$ cat config.mk
export PLATFORM = asap7
export DESIGN_NAME = pilha_ctrl
export DESIGN_NICKNAME = d
export VERILOG_FILES = /design/src/rtl/pilha_pkg.sv /design/src/rtl/pilha_ctrl.sv
export SDC_FILE = /design/constraint.sdc
export NUM_CORES = 1
export LEC_CHECK = 0
export BUFFER_PORTS_ARGS = -buffer_cell BUFx2_ASAP7_75t_R
export CORE_MARGIN = 1
export CORE_UTILIZATION = 54
export CORNER = TC
export CTS_CLUSTER_DIAMETER = 5
export DETAILED_ROUTE_END_ITERATION = 7
export PLACE_DENSITY = 0.82
export SLEW_MARGIN = 20
export SYNTH_ARGS = -nofsm -noshare
export SYNTH_HDL_FRONTEND = slang
export SYNTH_SLANG_ARGS = --single-unit
$ cat constraint.sdc
# times in ps, capacitances in fF
create_clock -name clock -period 420 [get_ports clock]
set_clock_uncertainty 5 [all_clocks]
set_input_delay 21 -clock clock [delete_from_list [all_inputs] [get_ports clock]]
set_output_delay 21 -clock clock [all_outputs]
set_load 0.5 [all_outputs]
$ cat src/rtl/pilha_pkg.sv
// Shared definitions for the operand-stack controller: command encodings and FSM states.
// The control unit imports the same op constants to issue commands.
package pilha_pkg;

  localparam logic [1:0] OP_PUSH  = 2'b00;
  localparam logic [1:0] OP_POP   = 2'b01;
  localparam logic [1:0] OP_POP2  = 2'b10;
  localparam logic [1:0] OP_CLEAR = 2'b11;

  typedef enum logic [2:0] {
    ST_IDLE,
    ST_WR,
    ST_RD_A,
    ST_WAIT_A,
    ST_RD_B,
    ST_WAIT_B,
    ST_DONE
  } state_e;

endpackage

$ cat src/rtl/pilha_ctrl.sv
// Operand-stack controller: sequences push/pop/pop2/clear onto an external single-port RAM.
// Define PILHA_STICKY_ERR_EN to make err_ovf/err_unf sticky until reset or CLEAR.
module pilha_ctrl
  import pilha_pkg::*;
#(
  parameter int DATA_W = 8,
  parameter int DEPTH  = 16
) (
  input  logic                     clock,
  input  logic                     reset,
  input  logic                     cmd_valid,
  input  logic [1:0]               cmd_op,
  input  logic [DATA_W-1:0]        cmd_data,
  output logic                     cmd_ready,
  output logic                     done,
  output logic [DATA_W-1:0]        data_a,
  output logic [DATA_W-1:0]        data_b,
  output logic                     err_ovf,
  output logic                     err_unf,
  output logic [$clog2(DEPTH):0]   count,
  output logic                     full,
  output logic                     empty,
  output logic [$clog2(DEPTH)-1:0] mem_addr,
  output logic [DATA_W-1:0]        mem_wdata,
  output logic                     mem_wren,
  input  logic [DATA_W-1:0]        mem_rdata
);

  localparam int AW = $clog2(DEPTH);
  localparam logic [AW:0] CNT_FULL = (AW+1)'(DEPTH);
  localparam logic [AW:0] CNT_ONE  = (AW+1)'(1);
  localparam logic [AW:0] CNT_TWO  = (AW+1)'(2);

  state_e              state_q;
  logic [1:0]          op_q;
  logic [AW:0]         count_q;
  logic [DATA_W-1:0]   data_a_q;
  logic [DATA_W-1:0]   data_b_q;
  logic                done_q;
  logic                err_ovf_q;
  logic                err_unf_q;
  logic [AW-1:0]       mem_addr_q;
  logic [DATA_W-1:0]   mem_wdata_q;
  logic                mem_wren_q;

  always_ff @(posedge clock) begin
    if (reset) begin
      state_q     <= ST_IDLE;
      op_q        <= OP_PUSH;
      count_q     <= '0;
      data_a_q    <= '0;
      data_b_q    <= '0;
      done_q      <= 1'b0;
      err_ovf_q   <= 1'b0;
      err_unf_q   <= 1'b0;
      mem_addr_q  <= '0;
      mem_wdata_q <= '0;
      mem_wren_q  <= 1'b0;
    end else begin
      // Memory-bus outputs default to idle; each state that uses the bus re-drives them.
      done_q      <= 1'b0;
      mem_addr_q  <= '0;
      mem_wdata_q <= '0;
      mem_wren_q  <= 1'b0;
`ifndef PILHA_STICKY_ERR_EN
      err_ovf_q   <= 1'b0;
      err_unf_q   <= 1'b0;
`endif
      case (state_q)
        ST_IDLE: begin
          if (cmd_valid) begin
            op_q <= cmd_op;
            case (cmd_op)
              OP_PUSH: begin
                if (count_q == CNT_FULL) begin
                  err_ovf_q <= 1'b1;
                  done_q    <= 1'b1;
                  state_q   <= ST_DONE;
                end else begin
                  mem_wren_q  <= 1'b1;
                  mem_addr_q  <= count_q[AW-1:0];
                  mem_wdata_q <= cmd_data;
                  state_q     <= ST_WR;
                end
              end
              OP_POP, OP_POP2: begin
                if ((cmd_op == OP_POP && count_q == '0) ||
                    (cmd_op == OP_POP2 && count_q < CNT_TWO)) begin
                  err_unf_q <= 1'b1;
                  done_q    <= 1'b1;
                  state_q   <= ST_DONE;
                end else begin
                  mem_addr_q <= count_q[AW-1:0] - AW'(1);
                  state_q    <= ST_RD_A;
                end
              end
              default: begin
                count_q   <= '0;
                done_q    <= 1'b1;
                state_q   <= ST_DONE;
`ifdef PILHA_STICKY_ERR_EN
                err_ovf_q <= 1'b0;
                err_unf_q <= 1'b0;
`endif
              end
            endcase
          end
        end
        ST_WR: begin
          count_q <= count_q + CNT_ONE;
          done_q  <= 1'b1;
          state_q <= ST_DONE;
        end
        ST_RD_A: state_q <= ST_WAIT_A;
        ST_WAIT_A: begin
          data_a_q <= mem_rdata;
          if (op_q == OP_POP) begin
            count_q <= count_q - CNT_ONE;
            done_q  <= 1'b1;
            state_q <= ST_DONE;
          end else begin
            mem_addr_q <= count_q[AW-1:0] - AW'(2);
            state_q    <= ST_RD_B;
          end
        end
        ST_RD_B: state_q <= ST_WAIT_B;
        ST_WAIT_B: begin
          data_b_q <= mem_rdata;
          count_q  <= count_q - CNT_TWO;
          done_q   <= 1'b1;
          state_q  <= ST_DONE;
        end
        ST_DONE: state_q <= ST_IDLE;
        default: state_q <= ST_IDLE;
      endcase
    end
  end

  // Reset gates the handshake and the write strobe in the same cycle it is raised.
  assign cmd_ready = (state_q == ST_IDLE) && !reset;
  assign mem_wren  = mem_wren_q && !reset;

  assign done      = done_q;
  assign data_a    = data_a_q;
  assign data_b    = data_b_q;
  assign err_ovf   = err_ovf_q;
  assign err_unf   = err_unf_q;
  assign count     = count_q;
  assign full      = (count_q == CNT_FULL);
  assign empty     = (count_q == '0);
  assign mem_addr  = mem_addr_q;
  assign mem_wdata = mem_wdata_q;

endmodule

$ cat asap7_excerpts/config.mk
# From asap7/config.mk (excerpt)
# A value set with ?= is a default, which the design's own settings replace.
export DONT_USE_CELLS          = *x1p*_ASAP7* *xp*_ASAP7*
export DONT_USE_CELLS          += SDF* ICG*
export PLACE_DENSITY ?= 0.60
export MIN_ROUTING_LAYER       ?= M2
export MIN_CLK_ROUTING_LAYER   ?= M4
export MAX_ROUTING_LAYER       ?= M7
$ cat asap7_excerpts/tech.lef
# From asap7/lef/asap7_tech_1x_201209.lef (excerpt)
LAYER M2
  TYPE ROUTING ;
  DIRECTION HORIZONTAL ;
  WIDTH 0.018 ;
  PITCH 0.045 0.036 ;
END M2
LAYER M3
  TYPE ROUTING ;
  DIRECTION VERTICAL ;
  PITCH 0.036 ;
  WIDTH 0.018 ;
END M3
LAYER M4
  TYPE ROUTING ;
  DIRECTION HORIZONTAL ;
  PITCH 0.048 ;
  WIDTH 0.024 ;
END M4
LAYER M5
  TYPE ROUTING ;
  DIRECTION VERTICAL ;
  PITCH 0.048 ;
  WIDTH 0.024 ;
END M5
LAYER M6
  TYPE ROUTING ;
  DIRECTION HORIZONTAL ;
  PITCH 0.064 ;
  WIDTH 0.032 ;
END M6
LAYER M7
  TYPE ROUTING ;
  DIRECTION VERTICAL ;
  PITCH 0.064 ;
  WIDTH 0.032 ;
  TYPE ROUTING ;
  DIRECTION VERTICAL ;
END M7
# From asap7/lef/asap7sc7p5t_28_R_1x_220121a.lef (excerpt)
SITE asap7sc7p5t
  CLASS CORE ;
  SIZE 0.054 BY 0.270 ;
END asap7sc7p5t
$ cat asap7_excerpts/setRC.tcl
# From asap7/setRC.tcl (excerpt)
# Resistance in kohm and capacitance in fF, per um of wire. Final timing uses extracted values instead.
set_layer_rc -layer M2 -resistance 4.62311E-02 -capacitance 1.84542E-01
set_layer_rc -layer M3 -resistance 3.63251E-02 -capacitance 1.53955E-01
set_layer_rc -layer M4 -resistance 2.03083E-02 -capacitance 1.89434E-01
set_layer_rc -layer M5 -resistance 1.93005E-02 -capacitance 1.71593E-01
set_layer_rc -layer M6 -resistance 1.18619E-02 -capacitance 1.76146E-01
set_layer_rc -layer M7 -resistance 1.25311E-02 -capacitance 1.47030E-01
set_wire_rc -signal -resistance 3.23151E-02 -capacitance 1.73323E-01
set_wire_rc -clock -resistance 5.13971E-02 -capacitance 1.44549E-01
$ cat asap7_excerpts/cells.lib
/* Excerpt of the cell library that the flow read, with its values unchanged. Cells: for some kinds
   of gate, the type with the most instances after synthesis (run 1). It also covers part of the
   worst setup path after layout (run 1). Some of that path's arcs have their delay table, with only
   the index points near the path's slews and loads. Where several tables fit an arc's edges, the
   slowest sets its delay; tables that set no delay on this path are left out. All files have the
   units and conditions of the first. Everything else is left out. */
/* asap7/lib/NLDM/asap7sc7p5t_AO_RVT_TT_nldm_211120.lib.gz */
library (asap7sc7p5t_AO_RVT_TT_nldm_211120) {
  delay_model : table_lookup;
  capacitive_load_unit (1,ff);
  leakage_power_unit : "1pW";
  time_unit : "1ps";
  voltage_unit : "1V";
  nom_temperature : 25;
  nom_voltage : 0.7;
  operating_conditions (PVT_0P7V_25C) {
    process : 1;
    temperature : 25;
    voltage : 0.7;
  }
  lu_table_template (delay_template_7x7_x1) {
    variable_1 : input_net_transition;
    variable_2 : total_output_net_capacitance;
  }
  cell (AO21x1_ASAP7_75t_R) {
    area : 0.08748;
    pin (Y) {
      direction : output;
      function : "(A1 * A2) + (B)";
      timing () {
        related_pin : "A2";
        timing_sense : positive_unate;
        timing_type : combinational;
        cell_rise (delay_template_7x7_x1) {
          index_1 ("20, 40");
          index_2 ("0.72, 1.44, 2.88");
          values ( \
            "21.2231, 24.5057, 30.5382", \
            "25.2341, 28.6033, 34.7902" \
          );
        }
      }
    }
    pin (A1) {
      direction : input;
      capacitance : 0.556025;
      rise_capacitance : 0.556025;
      fall_capacitance : 0.547479;
    }
    pin (A2) {
      direction : input;
      capacitance : 0.57002;
      rise_capacitance : 0.57002;
      fall_capacitance : 0.56961;
    }
    pin (B) {
      direction : input;
      capacitance : 0.570737;
      rise_capacitance : 0.56451;
      fall_capacitance : 0.570737;
    }
  }
}
/* asap7/lib/NLDM/asap7sc7p5t_INVBUF_RVT_TT_nldm_220122.lib.gz */
library (asap7sc7p5t_INVBUF_RVT_TT_nldm_211120) {
  lu_table_template (delay_template_7x7_x1) {
    variable_1 : input_net_transition;
    variable_2 : total_output_net_capacitance;
  }
  cell (INVx1_ASAP7_75t_R) {
    area : 0.04374;
    leakage_power () {
      value : 51.1588;
    }
    pin (Y) {
      direction : output;
      function : "!A";
    }
    pin (A) {
      direction : input;
      capacitance : 0.619928;
      rise_capacitance : 0.619928;
      fall_capacitance : 0.619647;
    }
  }
  cell (INVx3_ASAP7_75t_R) {
    area : 0.0729;
    pin (Y) {
      direction : output;
      function : "!A";
      timing () {
        related_pin : "A";
        timing_sense : negative_unate;
        timing_type : combinational;
        cell_rise (delay_template_7x7_x1) {
          index_1 ("20, 40");
          index_2 ("1.44, 2.88, 5.76");
          values ( \
            "9.74644, 12.6132, 17.0909", \
            "12.9711, 17.0825, 23.2044" \
          );
        }
      }
    }
    pin (A) {
      direction : input;
      capacitance : 1.76686;
      rise_capacitance : 1.76574;
      fall_capacitance : 1.76686;
    }
  }
}
/* asap7/lib/NLDM/asap7sc7p5t_OA_RVT_TT_nldm_211120.lib.gz */
library (asap7sc7p5t_OA_RVT_TT_nldm_211120) {
  lu_table_template (delay_template_7x7_x1) {
    variable_1 : input_net_transition;
    variable_2 : total_output_net_capacitance;
  }
  cell (OA211x2_ASAP7_75t_R) {
    area : 0.11664;
    leakage_power () {
      value : 158.446;
    }
    pin (Y) {
      direction : output;
      function : "(A1 * B * C) + (A2 * B * C)";
    }
    pin (A1) {
      direction : input;
      capacitance : 0.488092;
      rise_capacitance : 0.483123;
      fall_capacitance : 0.488092;
    }
    pin (A2) {
      direction : input;
      capacitance : 0.516908;
      rise_capacitance : 0.516651;
      fall_capacitance : 0.516908;
    }
    pin (B) {
      direction : input;
      capacitance : 0.393812;
      rise_capacitance : 0.393812;
      fall_capacitance : 0.387549;
    }
    pin (C) {
      direction : input;
      capacitance : 0.404454;
      rise_capacitance : 0.404454;
      fall_capacitance : 0.395856;
    }
  }
  cell (OAI21x1_ASAP7_75t_R) {
    area : 0.11664;
    pin (Y) {
      direction : output;
      function : "(!A1 * !A2) + (!B)";
      timing () {
        related_pin : "B";
        timing_sense : negative_unate;
        timing_type : combinational;
        when : "(!A1 * A2)";
        cell_rise (delay_template_7x7_x1) {
          index_1 ("10, 20, 40");
          index_2 ("0.72, 1.44");
          values ( \
            "7.60253, 9.22537", \
            "10.0604, 12.2765", \
            "13.3827, 16.5399" \
          );
        }
      }
    }
    pin (A1) {
      direction : input;
      capacitance : 1.1124;
      rise_capacitance : 1.1124;
      fall_capacitance : 1.09705;
    }
    pin (A2) {
      direction : input;
      capacitance : 0.952497;
      rise_capacitance : 0.952497;
      fall_capacitance : 0.952422;
    }
    pin (B) {
      direction : input;
      capacitance : 1.25069;
      rise_capacitance : 1.24855;
      fall_capacitance : 1.25069;
    }
  }
}
/* asap7/lib/NLDM/asap7sc7p5t_SEQ_RVT_TT_nldm_220123.lib */
library (asap7sc7p5t_SEQ_RVT_TT_nldm_220123) {
  cell (DFFHQNx1_ASAP7_75t_R) {
    area : 0.2916;
    leakage_power () {
      value : 229.737;
    }
    pin (QN) {
      direction : output;
      function : "IQN";
    }
    pin (CLK) {
      direction : input;
      capacitance : 0.474736;
      rise_capacitance : 0.474467;
      fall_capacitance : 0.474736;
    }
    pin (D) {
      direction : input;
      capacitance : 0.558822;
      rise_capacitance : 0.558822;
      fall_capacitance : 0.555706;
    }
    ff (IQN,IQNN) {
      clocked_on : "CLK";
      next_state : "!D";
    }
  }
}
/* asap7/lib/NLDM/asap7sc7p5t_SIMPLE_RVT_TT_nldm_211120.lib.gz */
library (asap7sc7p5t_SIMPLE_RVT_TT_nldm_211120) {
  lu_table_template (delay_template_7x7_x1) {
    variable_1 : input_net_transition;
    variable_2 : total_output_net_capacitance;
  }
  cell (AND3x1_ASAP7_75t_R) {
    area : 0.08748;
    leakage_power () {
      value : 100.76;
    }
    pin (Y) {
      direction : output;
      function : "(A * B * C)";
    }
    pin (A) {
      direction : input;
      capacitance : 0.589755;
      rise_capacitance : 0.589102;
      fall_capacitance : 0.589755;
    }
    pin (B) {
      direction : input;
      capacitance : 0.553015;
      rise_capacitance : 0.553015;
      fall_capacitance : 0.541101;
    }
    pin (C) {
      direction : input;
      capacitance : 0.55229;
      rise_capacitance : 0.55229;
      fall_capacitance : 0.539277;
    }
  }
  cell (FAx1_ASAP7_75t_R) {
    area : 0.20412;
    pin (CON) {
      direction : output;
      function : "(!A * !B) + (!A * !CI) + (!B * !CI)";
      timing () {
        related_pin : "CI";
        timing_sense : negative_unate;
        timing_type : combinational;
        when : "(!A * B)";
        cell_rise (delay_template_7x7_x1) {
          index_1 ("40, 80");
          index_2 ("0.72, 1.44");
          values ( \
            "29.4827, 35.5839", \
            "38.4409, 46.6601" \
          );
        }
      }
    }
    pin (SN) {
      direction : output;
      function : "(A * B * !CI) + (A * !B * CI) + (!A * B * CI) + (!A * !B * !CI)";
    }
    pin (A) {
      direction : input;
      capacitance : 1.82696;
      rise_capacitance : 1.82329;
      fall_capacitance : 1.82696;
    }
    pin (B) {
      direction : input;
      capacitance : 1.99671;
      rise_capacitance : 1.99586;
      fall_capacitance : 1.99671;
    }
    pin (CI) {
      direction : input;
      capacitance : 1.49446;
      rise_capacitance : 1.4923;
      fall_capacitance : 1.49446;
    }
  }
  cell (OR2x2_ASAP7_75t_R) {
    area : 0.08748;
    leakage_power () {
      value : 150.186;
    }
    pin (Y) {
      direction : output;
      function : "(A) + (B)";
    }
    pin (A) {
      direction : input;
      capacitance : 0.506717;
      rise_capacitance : 0.495458;
      fall_capacitance : 0.506717;
    }
    pin (B) {
      direction : input;
      capacitance : 0.520764;
      rise_capacitance : 0.520764;
      fall_capacitance : 0.519559;
    }
  }
}
**The excerpt's cells in the synthesized netlist (run 1)**

Cells by type:

| cell | number | area (um^2) |
|---|---|---|
| INVx1 | 46 | 2.012 |
| DFFHQNx1 | 42 | 12.247 |
| OA211x2 | 24 | 2.799 |
| AND3x1 | 19 | 1.662 |
| OR2x2 | 19 | 1.662 |
| AO21x1 | 12 | 1.050 |
| FAx1 | 2 | 0.408 |
| OAI21x1 | 2 | 0.233 |
| INVx3 | 1 | 0.073 |
| types not in the excerpt (24) | 80 | 8.558 |
| total | 247 | 30.705 |

**Slew, load and delay along the final worst setup path (run 1)**

With extracted wires. A load is pins plus wire; the timer also models wire resistance, so a delay can differ from the table's value at that load.

- Kind: register -> register
- Clock arrival at the launching flip-flop: 54.8 ps

Arcs:

| cell | timing arc | transitions | wire delay to the input (ps) | slew at the input (ps) | load (fF) | arc delay (ps) | arrival at the output (ps) |
|---|---|---|---|---|---|---|---|
| DFFHQNx1 | CLK -> QN | rise -> fall | 0.0 | 38.0 | 2.48 | 66.6 | 121.4 |
| INVx3 | A -> Y | fall -> rise | 0.2 | 32.8 | 5.21 | 19.8 | 141.3 |
| OR3x1 | C -> Y | rise -> rise | 0.3 | 24.0 | 9.02 | 53.0 | 194.7 |
| FAx1 | CI -> CON | rise -> fall | 0.5 | 85.7 | 3.04 | 52.2 | 247.4 |
| FAx1 | CI -> CON | fall -> rise | 0.2 | 63.4 | 1.05 | 38.1 | 285.6 |
| XNOR2x2 | B -> Y | rise -> fall | 0.1 | 50.4 | 1.24 | 43.1 | 328.8 |
| OR3x1 | C -> Y | fall -> fall | 0.0 | 11.4 | 1.38 | 32.6 | 361.4 |
| OAI21x1 | B -> Y | fall -> rise | 0.1 | 16.7 | 0.65 | 9.0 | 370.6 |
| AO21x1 | A2 -> Y | rise -> rise | 0.0 | 21.9 | 0.47 | 20.5 | 391.1 |
| OA211x2 | B -> Y | rise -> rise | 0.0 | 9.4 | 0.59 | 25.6 | 416.7 |

- Arrival: 416.7 ps
- Required time: 457.3 ps
- Slack: 40.6 ps

==> impl_metrics.json, run 1 <==
{
  "outcome": "finished, final reports clean",
  "hpwl_um": 437,
  "final_core_util": 0.696,
  "dr.pass1.iters": 4,
  "die-width_um": 9.54,
  "crit_arrival_ps": 417,
  "cap_viol_max_count": 0,
  "power_frac_comb": 0.377,
  "cts_resized": 0,
  "via_per_inst": 6.19,
  "ios": 61,
  "slowest_delay_ps": 67,
  "crit_start": "state_q[2]$_SDFFE_PP0P_",
  "m3_length_um": 291,
  "finalSetupTns_ps": 0,
  "clock-sinks": 42,
  "hold_path.class": "input port to flip-flop",
  "synth_area_per_cell_um2": 0.124,
  "cts_max_level": 2,
  "wl_m2_um": 205,
  "core_um2": 54.7,
  "drt_iter0_markers": 55,
  "finalCriticalPeriod_ps": 379,
  "switching_power_mw": 0.111,
  "drv_slew": 0,
  "ctsHoldBuffers": 19,
  "grt_usage": 0.0847,
  "peakVddDrop_uv": 2070,
  "sw_frac_of_total": 0.312,
  "finalPower_mw": 0.356,
  "ant_nets": 0,
  "leakagePower_nw": 36.5,
  "syn_inst": 247,
  "drive_gt1_frac": 0.512,
  "grt_pass1_vias": 2273,
  "cts_tree": "built",
  "critPathCaptureType": "flip-flop",
  "synth_area_leaders": "DFFHQNx1 (40%), OA211x2 (9.1%), INVx1 (6.6%), AND3x1 (5.4%), OR2x2 (5.4%)",
  "cts_buffer_depth": 2,
  "place.gp.congestion": 0.499,
  "cts_setup_buffers": 0,
  "cts_root_buffer": "BUFx2",
  "hold_slack_ps": 2.34,
  "synth_most_common_cell": "INVx1",
  "synth-seq-cells": 42,
  "wl_per_cell_um": 1.60,
  "synthArstFlopShare": 0,
  "grt_max_degree": 28,
  "worst_pin_slew_ps": 149,
  "yosysTopAreaCellShare": 0.399,
  "n_antenna_cell": 0,
  "placed_area_um2": 35.6,
  "worstPathRequired_ps": 457,
  "die_area_um2": 91.0,
  "yosysSeqAreaShare": 0.399,
  "clockPowerShare": 0.212,
  "fp.dieH_um": 9.54,
  "start_util": 0.561,
  "final_hold_viol_count": 0,
  "syn-cell-area_um2": 30.7,
  "synth_ff_type": "DFFHQNx1",
  "grt_pass1_wl_um": 974,
  "critPathKind": "flip-flop to flip-flop",
  "areaGrowthSynthToFinish_pct": 24.0,
  "route.detailed.drc": 0,
  "wl_m4_um": 57,
  "vias": 2339,
  "rrSetupSlack_ps": 41,
  "numCtsBuffers": 5,
  "max_slew_margin": 0.534,
  "io_buffers": 60,
  "synth_top_cell_by_area": "DFFHQNx1",
  "setup_viol": 0,
  "clk_pin_slew_worst_paths_ps": 38,
  "cp_max_fo": 11,
  "routed_wl_um": 603,
  "r2r_end": "count[3]$_SDFFE_PP0P_",
  "cp-endpoint": "count[3]$_SDFFE_PP0P_",
  "reg2regPathDepth": 9,
  "ys_warn_count": 1,
  "rows": 27,
  "synth_common_cells": "INVx1 (46), DFFHQNx1 (42), OA211x2 (24)",
  "grt_overflow_total": 0,
  "rsz0062_at_grt": "false",
  "p_seq_frac": 0.411,
  "fmax_mhz": 2640,
  "p_int_mw": 0.245,
  "insertion_delay_ps": 55,
  "powerDensity_nw_per_um2": 9360,
  "ys_types": 33,
  "rr_startpoint": "state_q[2]$_SDFFE_PP0P_",
  "cp_slowest_cell": "DFFHQNx1",
  "fin_crit_sh": 0.903,
  "cp-start-kind": "flip-flop",
  "nets": 347,
  "syn_nets": 270,
  "final_design_area_no_fill_um2": 38.1,
  "path_cells": "INVx3 > OR3x1 > FAx1 > FAx1 > XNOR2x2 > OR3x1 > OAI21x1 > AO21x1 > OA211x2"
}
state kept, by name, summed over array words and instances, names as in the netlist, 2 cells and up:
register   count
data_a         8
mem_wdata      8
count          5
mem_addr       4
op_q           2
state_q        3
data_b         8
layout by cell type, fill, tap and decap left out, drive strengths merged:
master / count
FA: 2
AO221: 3
AND4: 7
AND3: 19
OR2: 19
OA21: 9
MAJ: 2
AOI21: 2
AOI211: 1
DFFHQN: 42
INV: 50
AOI221: 1
OR4: 2
OR3: 4
AO32: 3
AND5: 1
AO222: 1
OAI21: 2
XNOR2: 5
NOR2: 2
AO22: 3
NOR3: 1
AO21: 12
NAND2: 6
XOR2: 1
OA211: 24
AND2: 7
BUF: 93
per-layer routing:
| layer | track usage | up-vias | share of wire |
|---|---|---|---|
| M3 | 0.168 | 160 | 0.48 |
| M6 | 0 | 0 | 0 |
| M7 | 0 | - | 0 |
| M1 | - | 976 | - |
| M4 | 0.0289 | 57 | 0.095 |
| M2 | 0.173 | 1146 | 0.34 |
| M5 | 0.0451 | 0 | 0.080 |
per-stage QoR:
step	std cells	setup WS [ps]
floorplan	247	68.9
global placement	349	51.5
detailed placement	349	45.3
CTS	375	41.7
global route	378	27.9
finish	378	40.6
kinds of logic after synthesis:
logic type	count (synthesis)	synth area share
AND/OR/NAND/NOR	68	0.202
buffers and inverters	66	0.119
AO/OA/AOI/OAI	61	0.227
flip-flops	42	0.399
XOR/XNOR	6	0.0313
adder cells (fa/ha/maj)	4	0.0218
layout make-up:
class / instances / area, µm²
timing repair buffer: 86 / 6.33
clock buffer: 7 / 0.875
multi-input combinational: 139 / 14.8
sequential: 42 / 12.2
tap: 54 / 1.57
fill: 307 / 16.6
inverter: 50 / 2.26
critical path, delay by kind of cell, from the launching register on:
| kind | cells | cell delay [ps] |
|---|---|---|
| XOR/XNOR | 1 | 43 |
| AO/OA/AOI/OAI | 3 | 55 |
| flip-flops | 1 | 67 |
| adder cells (fa/ha/maj) | 2 | 90 |
| AND/OR/NAND/NOR | 2 | 86 |
| buffers and inverters | 1 | 20 |
worst min-delay path by stage:
stage	end	from	cells after the start
global placement	mem_wdata[2]$_SDFF_PP0_	cmd_data[2]	2
CTS	err_ovf$_SDFF_PP0_	cmd_op[0]	3
detailed placement	mem_wdata[1]$_SDFF_PP0_	cmd_data[1]	2
finish	err_ovf$_SDFF_PP0_	cmd_op[0]	3
global route	mem_wdata[0]$_SDFF_PP0_	cmd_data[0]	4
floorplan	count[0]$_SDFFE_PP0P_	reset	1
power groups by stage:
stage	clock [mW]	sequential [mW]	combinational, mW
detailed placement	0	0.152	0.131
floorplan	0	0.153	0.106
finish	0.0756	0.146	0.134
global placement	0	0.152	0.130
global route	0.0794	0.147	0.141
CTS	0.0760	0.146	0.134
Note: power is estimated with default switching activity, not from simulation.
==> inputs of run 2 (changes only) <==
==> constraint.sdc (replaced) <==
# times in ps, capacitances in fF
create_clock -name clock -period 420 [get_ports clock]
set_clock_uncertainty 5 [all_clocks]
set_input_delay 0 -clock clock [delete_from_list [all_inputs] [get_ports clock]]
set_output_delay 0 -clock clock [all_outputs]
set_load 0.5 [all_outputs]
==> impl_metrics.json, run 2 (synthesis results as in run 1) <==
{
  "clock-sinks": 42,
  "fin_crit_sh": 0.905,
  "wl_m2_um": 218,
  "cts_resized": 0,
  "cts_root_buffer": "BUFx2",
  "cp_max_fo": 11,
  "path_cells": "INVx3 > OR3x1 > FAx1 > FAx1 > XNOR2x2 > OR3x1 > OAI21x1 > AO21x1 > OA211x2",
  "grt_pass1_wl_um": 1060,
  "die_area_um2": 91.0,
  "vias": 2554,
  "cts_tree": "built",
  "insertion_delay_ps": 56,
  "nets": 377,
  "ios": 61,
  "grt_pass1_vias": 2426,
  "cts_max_level": 2,
  "critPathKind": "flip-flop to flip-flop",
  "finalSetupTns_ps": 0,
  "place.gp.congestion": 0.499,
  "wl_m4_um": 60,
  "routed_wl_um": 650,
  "io_buffers": 60,
  "n_antenna_cell": 0,
  "grt_max_degree": 28,
  "final_design_area_no_fill_um2": 40.3,
  "drive_gt1_frac": 0.554,
  "layout_common_cells": "BUFx2 (118), INVx1 (46), DFFHQNx1 (42), OA211x2 (24)",
  "m3_length_um": 328,
  "slowest_delay_ps": 67,
  "clk_pin_slew_worst_paths_ps": 39,
  "setup_viol": 0,
  "areaGrowthSynthToFinish_pct": 31.2,
  "wl_per_cell_um": 1.59,
  "critPathCaptureType": "flip-flop",
  "cp_top_family": "adder cells",
  "fp.dieH_um": 9.54,
  "rows": 27,
  "cp-start-kind": "flip-flop",
  "cap_viol_max_count": 0,
  "via_per_inst": 6.26,
  "die-width_um": 9.54,
  "route.detailed.drc": 0,
  "peakVddDrop_uv": 2060,
  "critPathBufInv": 1,
  "leakagePower_nw": 39.2,
  "finalPower_mw": 0.362,
  "numCtsBuffers": 5,
  "grt_overflow_total": 0,
  "fmax_mhz": 2630,
  "dr.pass1.iters": 4,
  "grt_usage": 0.0923,
  "final_common_cell": "BUFx2",
  "placed_area_um2": 35.6,
  "final_hold_viol_count": 0,
  "start_util": 0.561,
  "cp_slowest_cell": "DFFHQNx1",
  "core_um2": 54.7,
  "cts_buffer_depth": 2,
  "finalCriticalPeriod_ps": 380,
  "fill_cells": 270,
  "crit_arrival_ps": 418,
  "cts_setup_buffers": 0,
  "drt_iter0_markers": 52,
  "hold_path.class": "input port to flip-flop",
  "outcome": "finished, final reports clean",
  "max_slew_margin": 0.529,
  "rsz0062_at_grt": "false",
  "worst_pin_slew_ps": 151,
  "drv_slew": 0,
  "powerDensity_nw_per_um2": 9000,
  "hpwl_um": 437,
  "worstPathRequired_ps": 457,
  "multiInputGateArea_um2": 14.8,
  "ant_nets": 0,
  "seq_area_um2": 12.2
}
run 2: changes by cell type in the layout (fill, tap and decap cells not counted), sizes merged:
| cell | previous run | this run |
|---|---|---|
| BUF | 93 | 123 |
run 2: timing repair:
action / in CTS / in global routing
endpoints found under the hold margin: 30 / 0
setup endpoints to repair: 0 / 0
hold buffers: 52 / 0
run 2: per-layer routing:
| layer | vias up | track usage | part of all wire |
|---|---|---|---|
| M1 | 1036 | - | - |
| M2 | 1276 | 0.182 | 0.34 |
| M3 | 181 | 0.191 | 0.50 |
| M4 | 61 | 0.0285 | 0.092 |
| M5 | 0 | 0.0480 | 0.068 |
| M6 | 0 | 0 | 0 |
| M7 | - | 0 | 0 |
run 2: metrics by stage:
step                      utilization  hold slack, ps  cells  setup slack (ps)
after floorplan                     -           -10.3    247              68.9
after global placement          0.651            13.7    349              51.5
after detailed placement        0.651            14.0    349              45.3
after CTS                       0.736            3.92    408              41.7
after global routing            0.736            3.63    408              28.0
final                           0.736            5.37    408              39.8
run 2: path summary, 6_finish.rpt:
check,to,cells past startpoint,slack (ps),start
setup / recovery,count[3]$_SDFFE_PP0P_,9,40,state_q[2]$_SDFFE_PP0P_
hold / removal,err_unf$_SDFF_PP0_,4,5,cmd_op[1]
setup reg to reg,count[3]$_SDFFE_PP0P_,9,40,state_q[2]$_SDFFE_PP0P_
hold reg to reg,data_b[3]$_SDFFE_PP0P_,2,70,data_b[3]$_SDFFE_PP0P_
run 2: worst register-to-register path: stages, from the launching register on:
cell      delay (ps)
DFFHQNx1          67
INVx3             20
OR3x1             53
FAx1              53
FAx1              38
XNOR2x2           43
OR3x1             32
OAI21x1            9
AO21x1            21
OA211x2           26
run 2: power by group:
group / total, mW / internal [mW] / leakage, nW / switching, mW
logic: 0.140 / 0.0714 / 28.8 / 0.0684
registers: 0.146 / 0.139 / 9.27 / 0.00742
clock network: 0.0761 / 0.0380 / 1.13 / 0.0380
run 2: final cells by class:
cell class                 count  area share
multi-input combinational    139       0.367
sequential                    42       0.304
timing repair buffer         116       0.211
inverter                      50      0.0561
tap                           54      0.0391
clock buffer                   7      0.0217
